### src/rtl/uart_rx_word.sv
// uart_rx_word: 8N1 UART receiver that packs eight consecutive bytes into a
// 64-bit word, first byte in [63:56]. Partial words are dropped on a framing
// error, an inter-byte timeout, or an explicit rx_clr flush.
module uart_rx_word #(
  parameter int CLKS_PER_BIT = 87,
  parameter int TIMEOUT_CLKS = 1740
) (
  input  logic        clk,
  input  logic        rst,
  input  logic        rx,
  input  logic        rx_clr,
  output logic [63:0] rx_reg,
  output logic        rx_valid,
  output logic [3:0]  rx_count,
  output logic        rx_busy,
  output logic        frame_err,
  output logic        rx_timeout
);

  localparam int H      = (CLKS_PER_BIT - 1) / 2;
  localparam int CNT_W  = $clog2(CLKS_PER_BIT);
  localparam int IDLE_W = $clog2(TIMEOUT_CLKS);

  localparam logic [CNT_W-1:0]  HALF_C = CNT_W'(H);
  localparam logic [CNT_W-1:0]  LAST_C = CNT_W'(CLKS_PER_BIT - 1);
  localparam logic [IDLE_W-1:0] TO_C   = IDLE_W'(TIMEOUT_CLKS - 1);

  typedef enum logic [1:0] {IDLE, START, DATA, STOP} state_t;

  state_t             state;
  logic [CNT_W-1:0]   cnt;
  logic [2:0]         bit_idx;
  logic [7:0]         data_byte;
  logic [55:0]        word;
  logic [IDLE_W-1:0]  idle_cnt;
  logic               rx_meta;
  logic               rx_s;
  logic               stop_evt;
  logic               accept;
  logic               bad_stop;

  // Two-flop synchronizer for the asynchronous pin; idles high out of reset.
  always_ff @(posedge clk) begin
    if (rst) begin
      rx_meta <= 1'b1;
      rx_s    <= 1'b1;
    end else begin
      rx_meta <= rx;
      rx_s    <= rx_meta;
    end
  end

  assign stop_evt = (state == STOP) && (cnt == LAST_C);
  assign accept   = stop_evt && rx_s;
  assign bad_stop = stop_evt && !rx_s;
  assign rx_busy  = (state != IDLE) || (rx_count != 4'd0);

  // Bit FSM plus word assembly, flush, framing-error and timeout handling.
  always_ff @(posedge clk) begin
    if (rst) begin
      state      <= IDLE;
      cnt        <= '0;
      bit_idx    <= '0;
      word       <= '0;
      rx_reg     <= '0;
      rx_valid   <= 1'b0;
      rx_count   <= '0;
      frame_err  <= 1'b0;
      rx_timeout <= 1'b0;
      idle_cnt   <= '0;
    end else begin
      rx_valid   <= 1'b0;
      frame_err  <= 1'b0;
      rx_timeout <= 1'b0;

      case (state)
        IDLE: begin
          if (!rx_s) begin
            state <= START;
            cnt   <= '0;
          end
        end
        START: begin
          // Mid-bit recheck; a high line here means the low was a glitch.
          if (cnt == HALF_C) begin
            cnt <= '0;
            if (!rx_s) begin
              state   <= DATA;
              bit_idx <= '0;
            end else begin
              state <= IDLE;
            end
          end else begin
            cnt <= cnt + 1'b1;
          end
        end
        DATA: begin
          if (cnt == LAST_C) begin
            data_byte[bit_idx] <= rx_s;
            cnt                <= '0;
            if (bit_idx == 3'd7) state <= STOP;
            else                 bit_idx <= bit_idx + 1'b1;
          end else begin
            cnt <= cnt + 1'b1;
          end
        end
        STOP: begin
          // No cleanup state: back in IDLE right after the stop sample.
          if (cnt == LAST_C) begin
            state <= IDLE;
            cnt   <= '0;
          end else begin
            cnt <= cnt + 1'b1;
          end
        end
        default: state <= IDLE;
      endcase

      if (rx_clr) begin
        rx_count <= '0;
        word     <= '0;
        idle_cnt <= '0;
      end else if (accept) begin
        idle_cnt <= '0;
        if (rx_count == 4'd7) begin
          rx_reg   <= {word, data_byte};
          rx_valid <= 1'b1;
          rx_count <= '0;
          word     <= '0;
        end else begin
          word     <= {word[47:0], data_byte};
          rx_count <= rx_count + 4'd1;
        end
      end else if (bad_stop) begin
        frame_err <= 1'b1;
        rx_count  <= '0;
        word      <= '0;
        idle_cnt  <= '0;
      end else if ((state == IDLE) && (rx_count != 4'd0)) begin
        if (idle_cnt == TO_C) begin
          rx_timeout <= 1'b1;
          rx_count   <= '0;
          word       <= '0;
          idle_cnt   <= '0;
        end else begin
          idle_cnt <= idle_cnt + 1'b1;
        end
      end else begin
        idle_cnt <= '0;
      end
    end
  end

endmodule

### config.mk
export PLATFORM = asap7
export DESIGN_NAME = uart_rx_word
export DESIGN_NICKNAME = d
export VERILOG_FILES = /design/src/rtl/uart_rx_word.sv
export SDC_FILE = /design/constraint.sdc
export NUM_CORES = 1
export LEC_CHECK = 0
export BUFFER_PORTS_ARGS = -buffer_cell BUFx4_ASAP7_75t_R
export CAP_MARGIN = 20
export CORE_MARGIN = 1
export CORE_UTILIZATION = 59
export CORNER = TC
export DETAILED_ROUTE_END_ITERATION = 6
export PLACE_DENSITY = 0.81
export SYNTH_ARGS = -nofsm -noshare
export SYNTH_HDL_FRONTEND = slang
export SYNTH_SLANG_ARGS = --single-unit
### constraint.sdc
# times in ps, capacitances in fF
create_clock -name clk -period 410 [get_ports clk]
set_clock_uncertainty 5 [all_clocks]
set_input_delay 41 -clock clk [delete_from_list [all_inputs] [get_ports clk]]
set_output_delay 41 -clock clk [all_outputs]
set_load 10 [all_outputs]
Word level (Yosys, flattened, before mapping)
Index checks and enable logic that the tools add are counted.
{"block": "totals", "regBits": 160, "output_inout_bits": 72, "word_cells": 94}
{"block": "op_classes", "muxes": 32, "eq_ne": 15, "n_reduce_logical": 24, "add_sub_neg": 4, "magnitude_cmp": 2, "n_bitwise": 4}
{"cell": "2-to-1 mux 56 bit", "n": 5}
{"cell": "2-to-1 mux 7 bit", "n": 3}
{"cell": "one-hot mux 7 bit (3 select lines)", "n": 1}
{"cell": "2-to-1 mux 4 bit", "n": 5}
{"cell": "2-to-1 mux 2 bit", "n": 6}
{"cell": "2-to-1 mux 3 bit", "n": 4}
{"cell": "inequality test 2 bit, second input constant", "n": 6}
{"cell": "adder 11 x 1 -> 11 bit, second input constant", "n": 1}
{"cell": "equality test 11 bit, second input constant", "n": 1}
{"cell": "AND reduction 5 bit", "n": 2}
{"cell": "bitwise mux 8 bit", "n": 1}
{"cell": "one-hot mux 2 bit (4 select lines)", "n": 1}
{"cell": "adder 7 x 1 -> 7 bit, second input constant", "n": 1}
{"cell": "equality test 7 x 6 -> 1 bit, second input constant", "n": 1}
{"cell": "equality test 7 bit, second input constant", "n": 1}
{"cell": "one-hot mux 3 bit (2 select lines)", "n": 1}
{"cell": "AND reduction 3 bit", "n": 2}
{"cell": "nonzero test 3 bit", "n": 2}
{"cell": "OR reduction 3 bit", "n": 2}
{"cell": "OR reduction 6 bit", "n": 1}
{"cell": "logical AND 1 bit", "n": 5}
{"cell": "OR reduction 5 bit", "n": 1}
{"cell": "adder 4 x 1 -> 4 bit, second input constant", "n": 1}
{"cell": "equality test 2 bit, second input constant", "n": 2}
{"cell": "17 further kinds", "n": 25}

Depth between registers and ports, before layout
Gate-level depths: netlist (run 1).
{"block": "logic_depth", "word_depth": 5, "mapped_depth": 7}

Worst setup path after synthesis (run 1)
OpenSTA, ideal clock, no wires.
{"block": "synth_timing", "kind": "reg2reg", "start": "reg cnt[4]", "end": "reg word[10]", "slack_ps": 100.2, "t_required_ps": 384.7, "period_less_slack_ps": 309.8, "arrival_ps": 284.5, "stages_incl_launch_ff": 8, "n_path_buf": 2, "cell_sequence": "DFFHQNx1 > INVx1 > AND4x1 > AND5x1 > AND2x2 > BUFx2 > BUFx3 > AO32x2"}
{"block": "synth_via", "elab_chain_cells": 5, "elab_cells_between_ends": 9}
{"element": "start: declaration", "line": "31", "text": "logic [CNT_W-1:0] cnt;"}
{"element": "start signal: assignment", "line": "94", "text": "cnt <= cnt + 1'b1;"}
{"element": "start signal: assignment", "line": "104", "text": "cnt <= cnt + 1'b1;"}
{"element": "start signal: assignment", "line": "113", "text": "cnt <= cnt + 1'b1;"}
{"element": "equality test 7 bit *", "line": "53", "text": "assign stop_evt = (state == STOP) && (cnt == LAST_C);"}
{"element": "logical AND 1 bit *", "line": "53"}
{"element": "logical AND 1 bit, on equally long branches", "line": "54, 55"}
{"element": "nonzero test 3 bit (no source line) / 2-to-1 mux 56 bit (equally long branches)"}
{"element": "AND reduction 2 bit (no source line) / 2-to-1 mux 56 bit (equally long branches)"}
{"element": "end signal: assignment", "line": "131", "text": "word <= {word[47:0], data_byte};"}
{"element": "end: declaration", "line": "34", "text": "logic [55:0] word;"}
Every way passes the cells marked *; elsewhere a longest branch is shown, timed or not.
A chain may end at the register's enable or synchronous reset.

Worst setup path in the final report (run 1)
{"block": "layout_timing", "start": "reg cnt[5]", "end": "reg rx_reg[5]"}
{"block": "layout_via", "elab_chain_cells": 4}
{"element": "equality test 7 bit", "line": "53"}
{"element": "logical AND 1 bit", "line": "53"}
{"element": "logical AND 1 bit", "line": "54", "text": "assign accept = stop_evt && rx_s;"}
{"element": "AND reduction 3 bit (no source line)"}
{"element": "end signal: assignment", "line": "126", "text": "rx_reg <= {word, data_byte};"}
{"element": "end: declaration", "line": "12", "text": "output logic [63:0] rx_reg,"}
Every way passes these cells.

==> results of run 1 <==
[metal layers]
| metal | global-route usage | part of all wire | vias to the layer above |
|---|---|---|---|
| M7 | 0 | 0 | - |
| M6 | 0 | 0 | 0 |
| M5 | 0.0260 | 0.028 | 0 |
| M4 | 0.0292 | 0.084 | 62 |
| M3 | 0.187 | 0.50 | 316 |
| M2 | 0.204 | 0.38 | 3317 |
| M1 | - | - | 2530 |
[repair_timing]
| action | in CTS | in global routing |
|---|---|---|
| hold buffers | 5 | 0 |
| endpoints found under the hold margin | 7 | 0 |
| gates resized for setup | 0 | 0 |
[cells by family after synthesis]
group	after synthesis
simple gates	201
buf+inv	201
flops	160
compound gates	157
xor+xnor	6
[area by class of cell]
type | count | area, um2 | area share
clock buffer | 27 | 5.58 | 0.0514
clock inverter | 4 | 0.335 | 0.00309
inverter | 153 | 6.71 | 0.0618
multi-input combinational | 364 | 37.5 | 0.345
sequential | 160 | 46.7 | 0.430
tap | 92 | 2.68 | 0.0247
timing repair buffer | 87 | 9.16 | 0.0843
[synthesized netlist by cell type]
cell type and n:
AO32x2 30, XOR2x2 1, OR5x1 4, AND4x1 3, OAI21x1 5, OA21x2 16, AOI221x1 1, OR3x1 16
AND5x1 4, AND3x1 18, NAND2x1 80, AOI21x1 2, DFFHQNx1 160, XNOR2x2 5, AO21x1 6, BUFx3 11
OA211x2 69, AO33x2 1, OR2x2 8, OR4x1 8, BUFx6f 6, AND2x2 45, AO32x1 27, BUFx2 31
OR5x2 1, NOR2x1 13, INVx1 153, AND4x2 1
[worst min-delay path by stage]
| stage | from | end | slack [ps] |
|---|---|---|---|
| 2_1_floorplan | rx_meta | rx_s | 41 |
| 3_3_place_gp | rx_meta | rx_s | 41 |
| 3_5_place_dp | rx_meta | rx_s | 41 |
| 4_1_cts | rx_clr | rx_timeout | 3 |
| 5_1_grt | rx_clr | idle_cnt[1] | 2 |
| 6_report | rx_clr | rx_timeout | 4 |
[power breakdown]
part | total [mW] | internal (mW) | switching [mW]
combinational | 0.0177 | 0.00569 | 0.0120
sequential | 0.466 | 0.465 | 0.00134
clock | 0.457 | 0.286 | 0.171
[tightest hold or removal path, stage by stage]
cell    delay, ps
BUFx2          13
BUFx4          23
OR3x1          19
NOR2x1         10
==> results.json, run 1 <==
{
  "fin_ws_ps": -4.65,
  "tns_ps": -8.59,
  "numCtsBuffers": 17,
  "yosys.area_share.simple": 0.190,
  "finalSetupViolations": 4,
  "reg2reg_to": "rx_reg[5]",
  "startpoint": "cnt[5]",
  "wirelength_m2_um": 603,
  "routed_via_density": 7.02,
  "ant_nets": 0,
  "ys_warn_count": 1,
  "synth_area_leader_cell": "DFFHQNx1",
  "yosys.area_share.adder": 0,
  "relSlewSlack": 0.196,
  "drc": 0,
  "critPathCaptureType": "flop",
  "fillCellCount": 783,
  "start_util": 0.605,
  "fin_cells": 887,
  "cp_top_family": "simple AND/OR/NAND/NOR gates",
  "drv_cap": 0,
  "cp-start-kind": "flop",
  "synth_nets": 729,
  "fin_util": 0.692,
  "largest_reg_flops": 64,
  "die-area_um2": 216,
  "crit_path_cell_trace": "INVx1 > OR4x1 > OR5x1 > BUFx24 > NAND2x1 > OA211x2",
  "m4RoutedLength_um": 132,
  "slew_violations": 0,
  "diodes": 0,
  "final_cell_mix": "160 x DFFHQNx1, 152 x INVx1, 80 x NAND2x1, 76 x BUFx4, 69 x OA211x2",
  "r2r_cells": 6,
  "violations": "setup timing",
  "drtIter0Drc": 249,
  "root_buffer": "BUFx4",
  "min_period_ps": 415,
  "yosys-top-cells-area": "DFFHQNx1 49%, OA211x2 8.5%, NAND2x1 7.4%",
  "ys_ff_latch": 160,
  "whs_path_depth": 4,
  "hold_viol": 0,
  "endpoint": "rx_reg[5]",
  "syn_to_final_growth_pct": 14.4,
  "vias": 6225,
  "cellLeakagePower_nw": 115,
  "timing.rr.start": "cnt[5]",
  "netlist_area_um2": 94.9,
  "final_nets": 787,
  "overflow": 0,
  "place_congestion": 0.529,
  "io_buffers": 75,
  "final_cell_area_um2": 109,
  "grt_first_pass_wirelength_um": 2600,
  "synth_cell_types": 28,
  "rows": 46,
  "cts_tree": "built",
  "synth_comb_area_leader": "compound AO/OA/AOI/OAI gates",
  "seq_area_frac_synth": 0.492,
  "place_ws_ps": 72.2,
  "critPathSlowestCell": "DFFHQNx1",
  "hold_ws_ps": 3.65,
  "grt_pass1_vias": 5744,
  "die_height_um": 14.7,
  "wl_um": 1570,
  "hold_class": "input pin to flop",
  "placed_cell_area_um2": 102,
  "track_usage": 0.0917,
  "final_common_cell": "DFFHQNx1",
  "p_per_area_mw_per_mm2": 8670,
  "placed_cells": 851,
  "wire_per_inst_um": 1.77,
  "synthCells": 725,
  "crit_type": "flop to flop",
  "status": "complete, but fails checks",
  "synth_area_per_cell_um2": 0.131,
  "r2r_slack_ps": -5,
  "h-tree-depth": 4,
  "post-route-period-util": 1.01,
  "grt_setup_unrepaired": "false",
  "layout-drive-gt1-share": 0.372,
  "finalPower_mw": 0.941,
  "max_freq_mhz": 2410,
  "cts_buffer_depth": 2,
  "critical_path_depth": 6,
  "synth_top_cell_area_share": 0.492,
  "postCtsSetupRepairBufs": 0,
  "fp.dieW_um": 14.7,
  "clkTransAtPathRegs_ps": 16,
  "cp.arrival_ps": 476,
  "clock_latency_ps": 85,
  "tightest_slew_ps": 257,
  "critPathMaxFanout": 129,
  "grt_max_degree": 130,
  "core_um2": 157,
  "path_buf_inv": 2,
  "clock-sinks": 160,
  "pin_count": 76,
  "vdd_drop_max_mv": 2.93,
  "required_ps": 472,
  "first_pass_iters": 4,
  "synth-compound-area-share": 0.194,
  "synth_xor_area_frac": 0.0101,
  "hpwl_um": 1070,
  "cpPeakStageDelay_ps": 65,
  "wl_m3_um": 787
}
Power figures use the tool's default switching activity.
==> inputs of run 2 (changes only) <==
--- a/config.mk
+++ b/config.mk
@@ -8,9 +8,10 @@
 export BUFFER_PORTS_ARGS = -buffer_cell BUFx4_ASAP7_75t_R
 export CAP_MARGIN = 20
+export CORE_ASPECT_RATIO = 1.25
 export CORE_MARGIN = 1
-export CORE_UTILIZATION = 59
+export CORE_UTILIZATION = 60
 export CORNER = TC
 export DETAILED_ROUTE_END_ITERATION = 6
-export PLACE_DENSITY = 0.81
+export PLACE_DENSITY = 0.83
 export SYNTH_ARGS = -nofsm -noshare
 export SYNTH_HDL_FRONTEND = slang
==> constraint.sdc (replaced) <==
# times in ps, capacitances in fF
create_clock -name clk -period 510 [get_ports clk]
set_clock_uncertainty 5 [all_clocks]
set_input_delay 102 -clock clk [delete_from_list [all_inputs] [get_ports clk]]
set_output_delay 102 -clock clk [all_outputs]
set_load 10 [all_outputs]
==> run 2 against run 1 <==
The run now ends clean. Critical endpoint is now rx_reg[59]. Via count rose by 0.32%. Worst setup slack improved by 110 ps. Flip-flop and latch count did not move. Core utilization rose by 0.67 points. Power fell by 21%. Sequential share of layout area rose by 0.42 points. Critical path depth did not move. Largest power group unchanged.
==> results.json, run 2 (synthesized netlist as in run 1, its figures left out) <==
{
  "status": "finished clean",
  "critPathCaptureType": "flop",
  "holdPathEnd": "state[0]",
  "fp.dieW_um": 13.2,
  "overflow": 0,
  "relSlewSlack": 0.172,
  "wirelength_m2_um": 576,
  "finalSetupViolations": 0,
  "fin_ws_ps": 109,
  "place_congestion": 0.545,
  "rows": 51,
  "core_um2": 154,
  "cp-start-kind": "flop",
  "die_height_um": 16.1,
  "cts_hold_buf": 0,
  "final_common_cell": "DFFHQNx1",
  "post-route-period-util": 0.786,
  "wl_um": 1600,
  "hold_class": "input pin to flop",
  "grt_setup_unrepaired": "false",
  "wl_m3_um": 872,
  "grt_first_pass_wirelength_um": 2610,
  "grt_pass1_vias": 5720,
  "r2r_slack_ps": 109,
  "routed_via_density": 7.02,
  "first_pass_iters": 4,
  "drv_cap": 0,
  "ant_nets": 0,
  "root_buffer": "BUFx4",
  "postCtsSetupRepairBufs": 0,
  "cellLeakagePower_nw": 112,
  "crit_path_cell_trace": "INVx1 > OR4x1 > OR5x1 > BUFx6f > NAND2x1 > OA211x2",
  "hold_viol": 0,
  "clock-sinks": 160,
  "whs_path_depth": 2,
  "grt_max_degree": 130,
  "final_cell_area_um2": 108,
  "start_util": 0.617,
  "vias": 6245,
  "crit_type": "flop to flop",
  "required_ps": 573,
  "placed_cell_area_um2": 102,
  "numCtsBuffers": 17,
  "cpPeakStageDelay_ps": 65,
  "final_cell_mix": "160 x DFFHQNx1, 152 x INVx1, 80 x NAND2x1, 76 x BUFx4, 69 x OA211x2",
  "die-area_um2": 213,
  "wire_per_inst_um": 1.80,
  "final_nets": 778,
  "min_period_ps": 401,
  "min_from": "rst",
  "cts_buffer_depth": 2,
  "vdd_drop_max_mv": 5.45,
  "tightest_slew_ps": 265,
  "max_freq_mhz": 2490,
  "io_buffers": 75,
  "track_usage": 0.0925,
  "drc": 0,
  "clock_latency_ps": 86,
  "clkTransAtPathRegs_ps": 15,
  "cts_resized": 0,
  "cp.arrival_ps": 464,
  "cts_tree": "built",
  "timing.rr.start": "cnt[5]",
  "hpwl_um": 1080,
  "pin_count": 76,
  "layout-drive-gt1-share": 0.366,
  "place_ws_ps": 144,
  "r2r_cells": 6,
  "critPathSlowestCell": "DFFHQNx1",
  "m4RoutedLength_um": 107,
  "syn_to_final_growth_pct": 13.3,
  "largest_reg_flops": 64,
  "reg2reg_to": "rx_reg[59]",
  "drtIter0Drc": 144,
  "critPathMaxFanout": 129,
  "diodes": 0,
  "p_per_area_mw_per_mm2": 6930,
  "h-tree-depth": 4,
  "fillCellCount": 738,
  "tns_ps": 0,
  "slew_violations": 0
}
run 2: cell types whose count changed in the layout (fill, tap and decap cells not counted):
cell    delta
BUFx24     -2
INVx6      -1
BUFx6f     -2
INVx3      +2
BUFx3      -1
BUFx10     +1
BUFx4f     +1
BUFx2      -6
run 2: worst max-delay path by stage:
| stage | start | to | slack [ps] | depth (start not counted) |
|---|---|---|---|---|
| after CTS | idle_cnt[0] | word[55] | 139 | 5 |
| after floorplan | cnt[4] | word[10] | 200 | 7 |
| after global placement | cnt[5] | rx_reg[4] | 147 | 6 |
| final | cnt[5] | rx_reg[59] | 109 | 6 |
| after global routing | cnt[5] | rx_reg[6] | 117 | 6 |
| after detailed placement | cnt[4] | word[53] | 144 | 5 |
run 2: stage by stage:
step | power (mW) | instances | util | hold slack (ps)
floorplan | 0.399 | 725 | - | 40.7
CTS | 0.748 | 889 | 0.699 | 37.3
detailed placement | 0.400 | 857 | 0.661 | 43.5
global placement | 0.400 | 857 | 0.661 | 43.3
global route | 0.759 | 889 | 0.699 | 35.3
finish | 0.745 | 889 | 0.699 | 39.5
run 2: critical path, delay by kind of cell, from the launching register on:
| family | cells | cell delay, ps |
|---|---|---|
| AOI/OAI and AO/OA | 1 | 33 |
| buffers and inverters | 2 | 68 |
| DFF | 1 | 65 |
| and+or+nand+nor | 3 | 148 |
run 2: per-layer routing:
metal / up-vias / part of all wire / global-route usage
M1: 2513 / - / -
M7: - / 0 / 0
M3: 295 / 0.55 / 0.203
M5: 0 / 0.028 / 0.0281
M2: 3376 / 0.36 / 0.189
M4: 61 / 0.067 / 0.0278
M6: 0 / 0 / 0
run 2: layout make-up:
type	count	area [um2]	area share
Timing Repair Buffer	78	7.98	0.0742
Inverter	153	6.71	0.0624
Clock buffer	27	5.39	0.0502
Tap cell	102	2.97	0.0277
Sequential cell	160	46.7	0.434
Multi-Input combinational cell	364	37.5	0.348
Clock inverter	5	0.365	0.00339
run 2: power breakdown:
| part | total, mW | leakage [nW] | switching (mW) | internal, mW |
|---|---|---|---|---|
| Sequential | 0.375 | 35.1 | 0.00140 | 0.374 |
| Clock | 0.357 | 8.38 | 0.137 | 0.220 |
| Combinational | 0.0129 | 68.6 | 0.00911 | 0.00370 |
==> inputs of run 3 (changes only) <==
- CORE_UTILIZATION: 60 -> 53
- PLACE_DENSITY: 0.83 -> 0.77
- clock period: 510 -> 355 ps (I/O delays scaled with it)
==> run 3 against run 2 <==
Largest cell class unchanged. First-iteration DRC count increased by 75%. Flip-flop and latch count unchanged. Power increased by 50%. Count of clock-buffer cells in the layout increased by 2. Sequential share of layout area decreased by 0.83 points. Wire length increased by 1.6%. Fmax increased by 8.4%. Worst setup slack got worse by 120 ps. Non-clock buffer count increased by 9. The flow now finishes with violations (setup timing). Combinational power increased by 54%. Global-route usage decreased by 0.58 points.
==> results.json, run 3 (synthesized netlist as in run 1, its figures left out) <==
{
  "clkTransAtPathRegs_ps": 15,
  "max_freq_mhz": 2700,
  "hold_viol": 0,
  "relSlewSlack": 0.397,
  "cts_buffer_depth": 2,
  "root_buffer": "BUFx4",
  "layout-drive-gt1-share": 0.372,
  "syn_to_final_growth_pct": 15.5,
  "clock_latency_ps": 85,
  "fin_ws_ps": -15.0,
  "start_util": 0.536,
  "startpoint": "cnt[5]",
  "core_um2": 177,
  "reg2reg_to": "rx_reg[36]",
  "post-route-period-util": 1.04,
  "grt_pass1_vias": 5814,
  "tightest_slew_ps": 193,
  "critPathSlowestCell": "DFFHQNx1",
  "cts_tree": "built",
  "drc": 0,
  "cp.arrival_ps": 434,
  "drv_cap": 0,
  "wl_m3_um": 856,
  "r2r_cells": 6,
  "fp.dieW_um": 14.0,
  "vdd_drop_max_mv": 4.87,
  "numCtsBuffers": 17,
  "track_usage": 0.0867,
  "h-tree-depth": 4,
  "wl_um": 1630,
  "overflow": 0,
  "final_cell_mix": "160 x DFFHQNx1, 152 x INVx1, 80 x NAND2x1, 76 x BUFx4, 69 x OA211x2",
  "die-area_um2": 237,
  "crit_type": "flop to flop",
  "cpPeakStageDelay_ps": 58,
  "critPathCaptureType": "flop",
  "hpwl_um": 1130,
  "status": "complete, but fails checks",
  "m4RoutedLength_um": 117,
  "clock-sinks": 160,
  "critPathMaxFanout": 129,
  "final_common_cell": "DFFHQNx1",
  "first_pass_iters": 4,
  "routed_via_density": 6.89,
  "cts_resized": 0,
  "die_height_um": 17.0,
  "cp-start-kind": "flop",
  "final_nets": 787,
  "ant_nets": 0,
  "hold_ws_ps": 9.29,
  "wire_per_inst_um": 1.80,
  "vias": 6239,
  "r2r_slack_ps": -15,
  "rows": 55,
  "required_ps": 419,
  "hold_class": "input pin to flop",
  "pin_count": 76,
  "wirelength_m2_um": 599,
  "whs_path_depth": 2,
  "drtIter0Drc": 252,
  "largest_reg_flops": 64,
  "violations": "setup timing",
  "cts_hold_buf": 0,
  "cellLeakagePower_nw": 116,
  "grt_max_degree": 130,
  "critical_path_depth": 6,
  "endpoint": "rx_reg[36]",
  "slew_violations": 0,
  "crit_path_cell_trace": "INVx1 > OR4x1 > OR5x1 > BUFx24 > NAND2x1 > OA211x2",
  "grt_first_pass_wirelength_um": 2700,
  "cp_top_family": "simple AND/OR/NAND/NOR gates",
  "place_congestion": 0.516,
  "min_period_ps": 370,
  "grt_setup_unrepaired": "false",
  "p_per_area_mw_per_mm2": 10200,
  "path_buf_inv": 2,
  "io_buffers": 75,
  "diodes": 0,
  "finalSetupViolations": 44,
  "place_ws_ps": 25.8,
  "postCtsSetupRepairBufs": 0,
  "timing.rr.start": "cnt[5]"
}
## run 3: area by class of cell
cell class / instances / area [um2]
inverter: 153 / 6.71
sequential: 160 / 46.7
clock inverter: 2 / 0.190
multi-input combinational: 364 / 37.5
timing repair buffer: 87 / 9.23
tap: 110 / 3.21
clock buffer: 29 / 6.17
fill: 912 / 67.6
## run 3: worst min path at each step
stage	start	endpoint	slack, ps
after floorplan	rx_meta	rx_s	41
after global placement	rx_meta	rx_s	41
after detailed placement	rx_meta	rx_s	42
after CTS	rst	state[1]	7
after global routing	rst	state[1]	4
final	rst	state[1]	9
## run 3: per-layer routing
layer / vias to the layer above / GRT usage / share of wire
M7: - / 0 / 0
M6: 0 / 0 / 0
M5: 0 / 0.0289 / 0.032
M4: 59 / 0.0257 / 0.072
M3: 325 / 0.184 / 0.53
M2: 3325 / 0.183 / 0.37
M1: 2530 / - / -
## run 3: where the power goes
group | internal, mW | leakage, nW | switching [mW] | total [mW]
Combinational | 0.00636 | 71.8 | 0.0135 | 0.0199
Sequential | 0.537 | 35.1 | 0.00166 | 0.539
Clock | 0.365 | 9.52 | 0.198 | 0.563
## run 3: through the flow
step | power [mW] | util | setup TNS (ps) | instance area, um2 | instances
6_report | 1.12 | 0.619 | -313 | 110 | 905
3_5_place_dp | 0.576 | 0.582 | 0 | 103 | 873
2_1_floorplan | 0.573 | - | 0 | 94.9 | 725
3_3_place_gp | 0.576 | 0.582 | 0 | 103 | 873
4_1_cts | 1.13 | 0.618 | 0 | 110 | 904
5_1_grt | 1.14 | 0.619 | 0 | 110 | 905
## run 3: worst reg2reg max path: stages, from the launching register on
cell and delay (ps):
DFFHQNx1 58, INVx1 17, OR4x1 56, OR5x1 59, BUFx24 37, NAND2x1 93
OA211x2 33
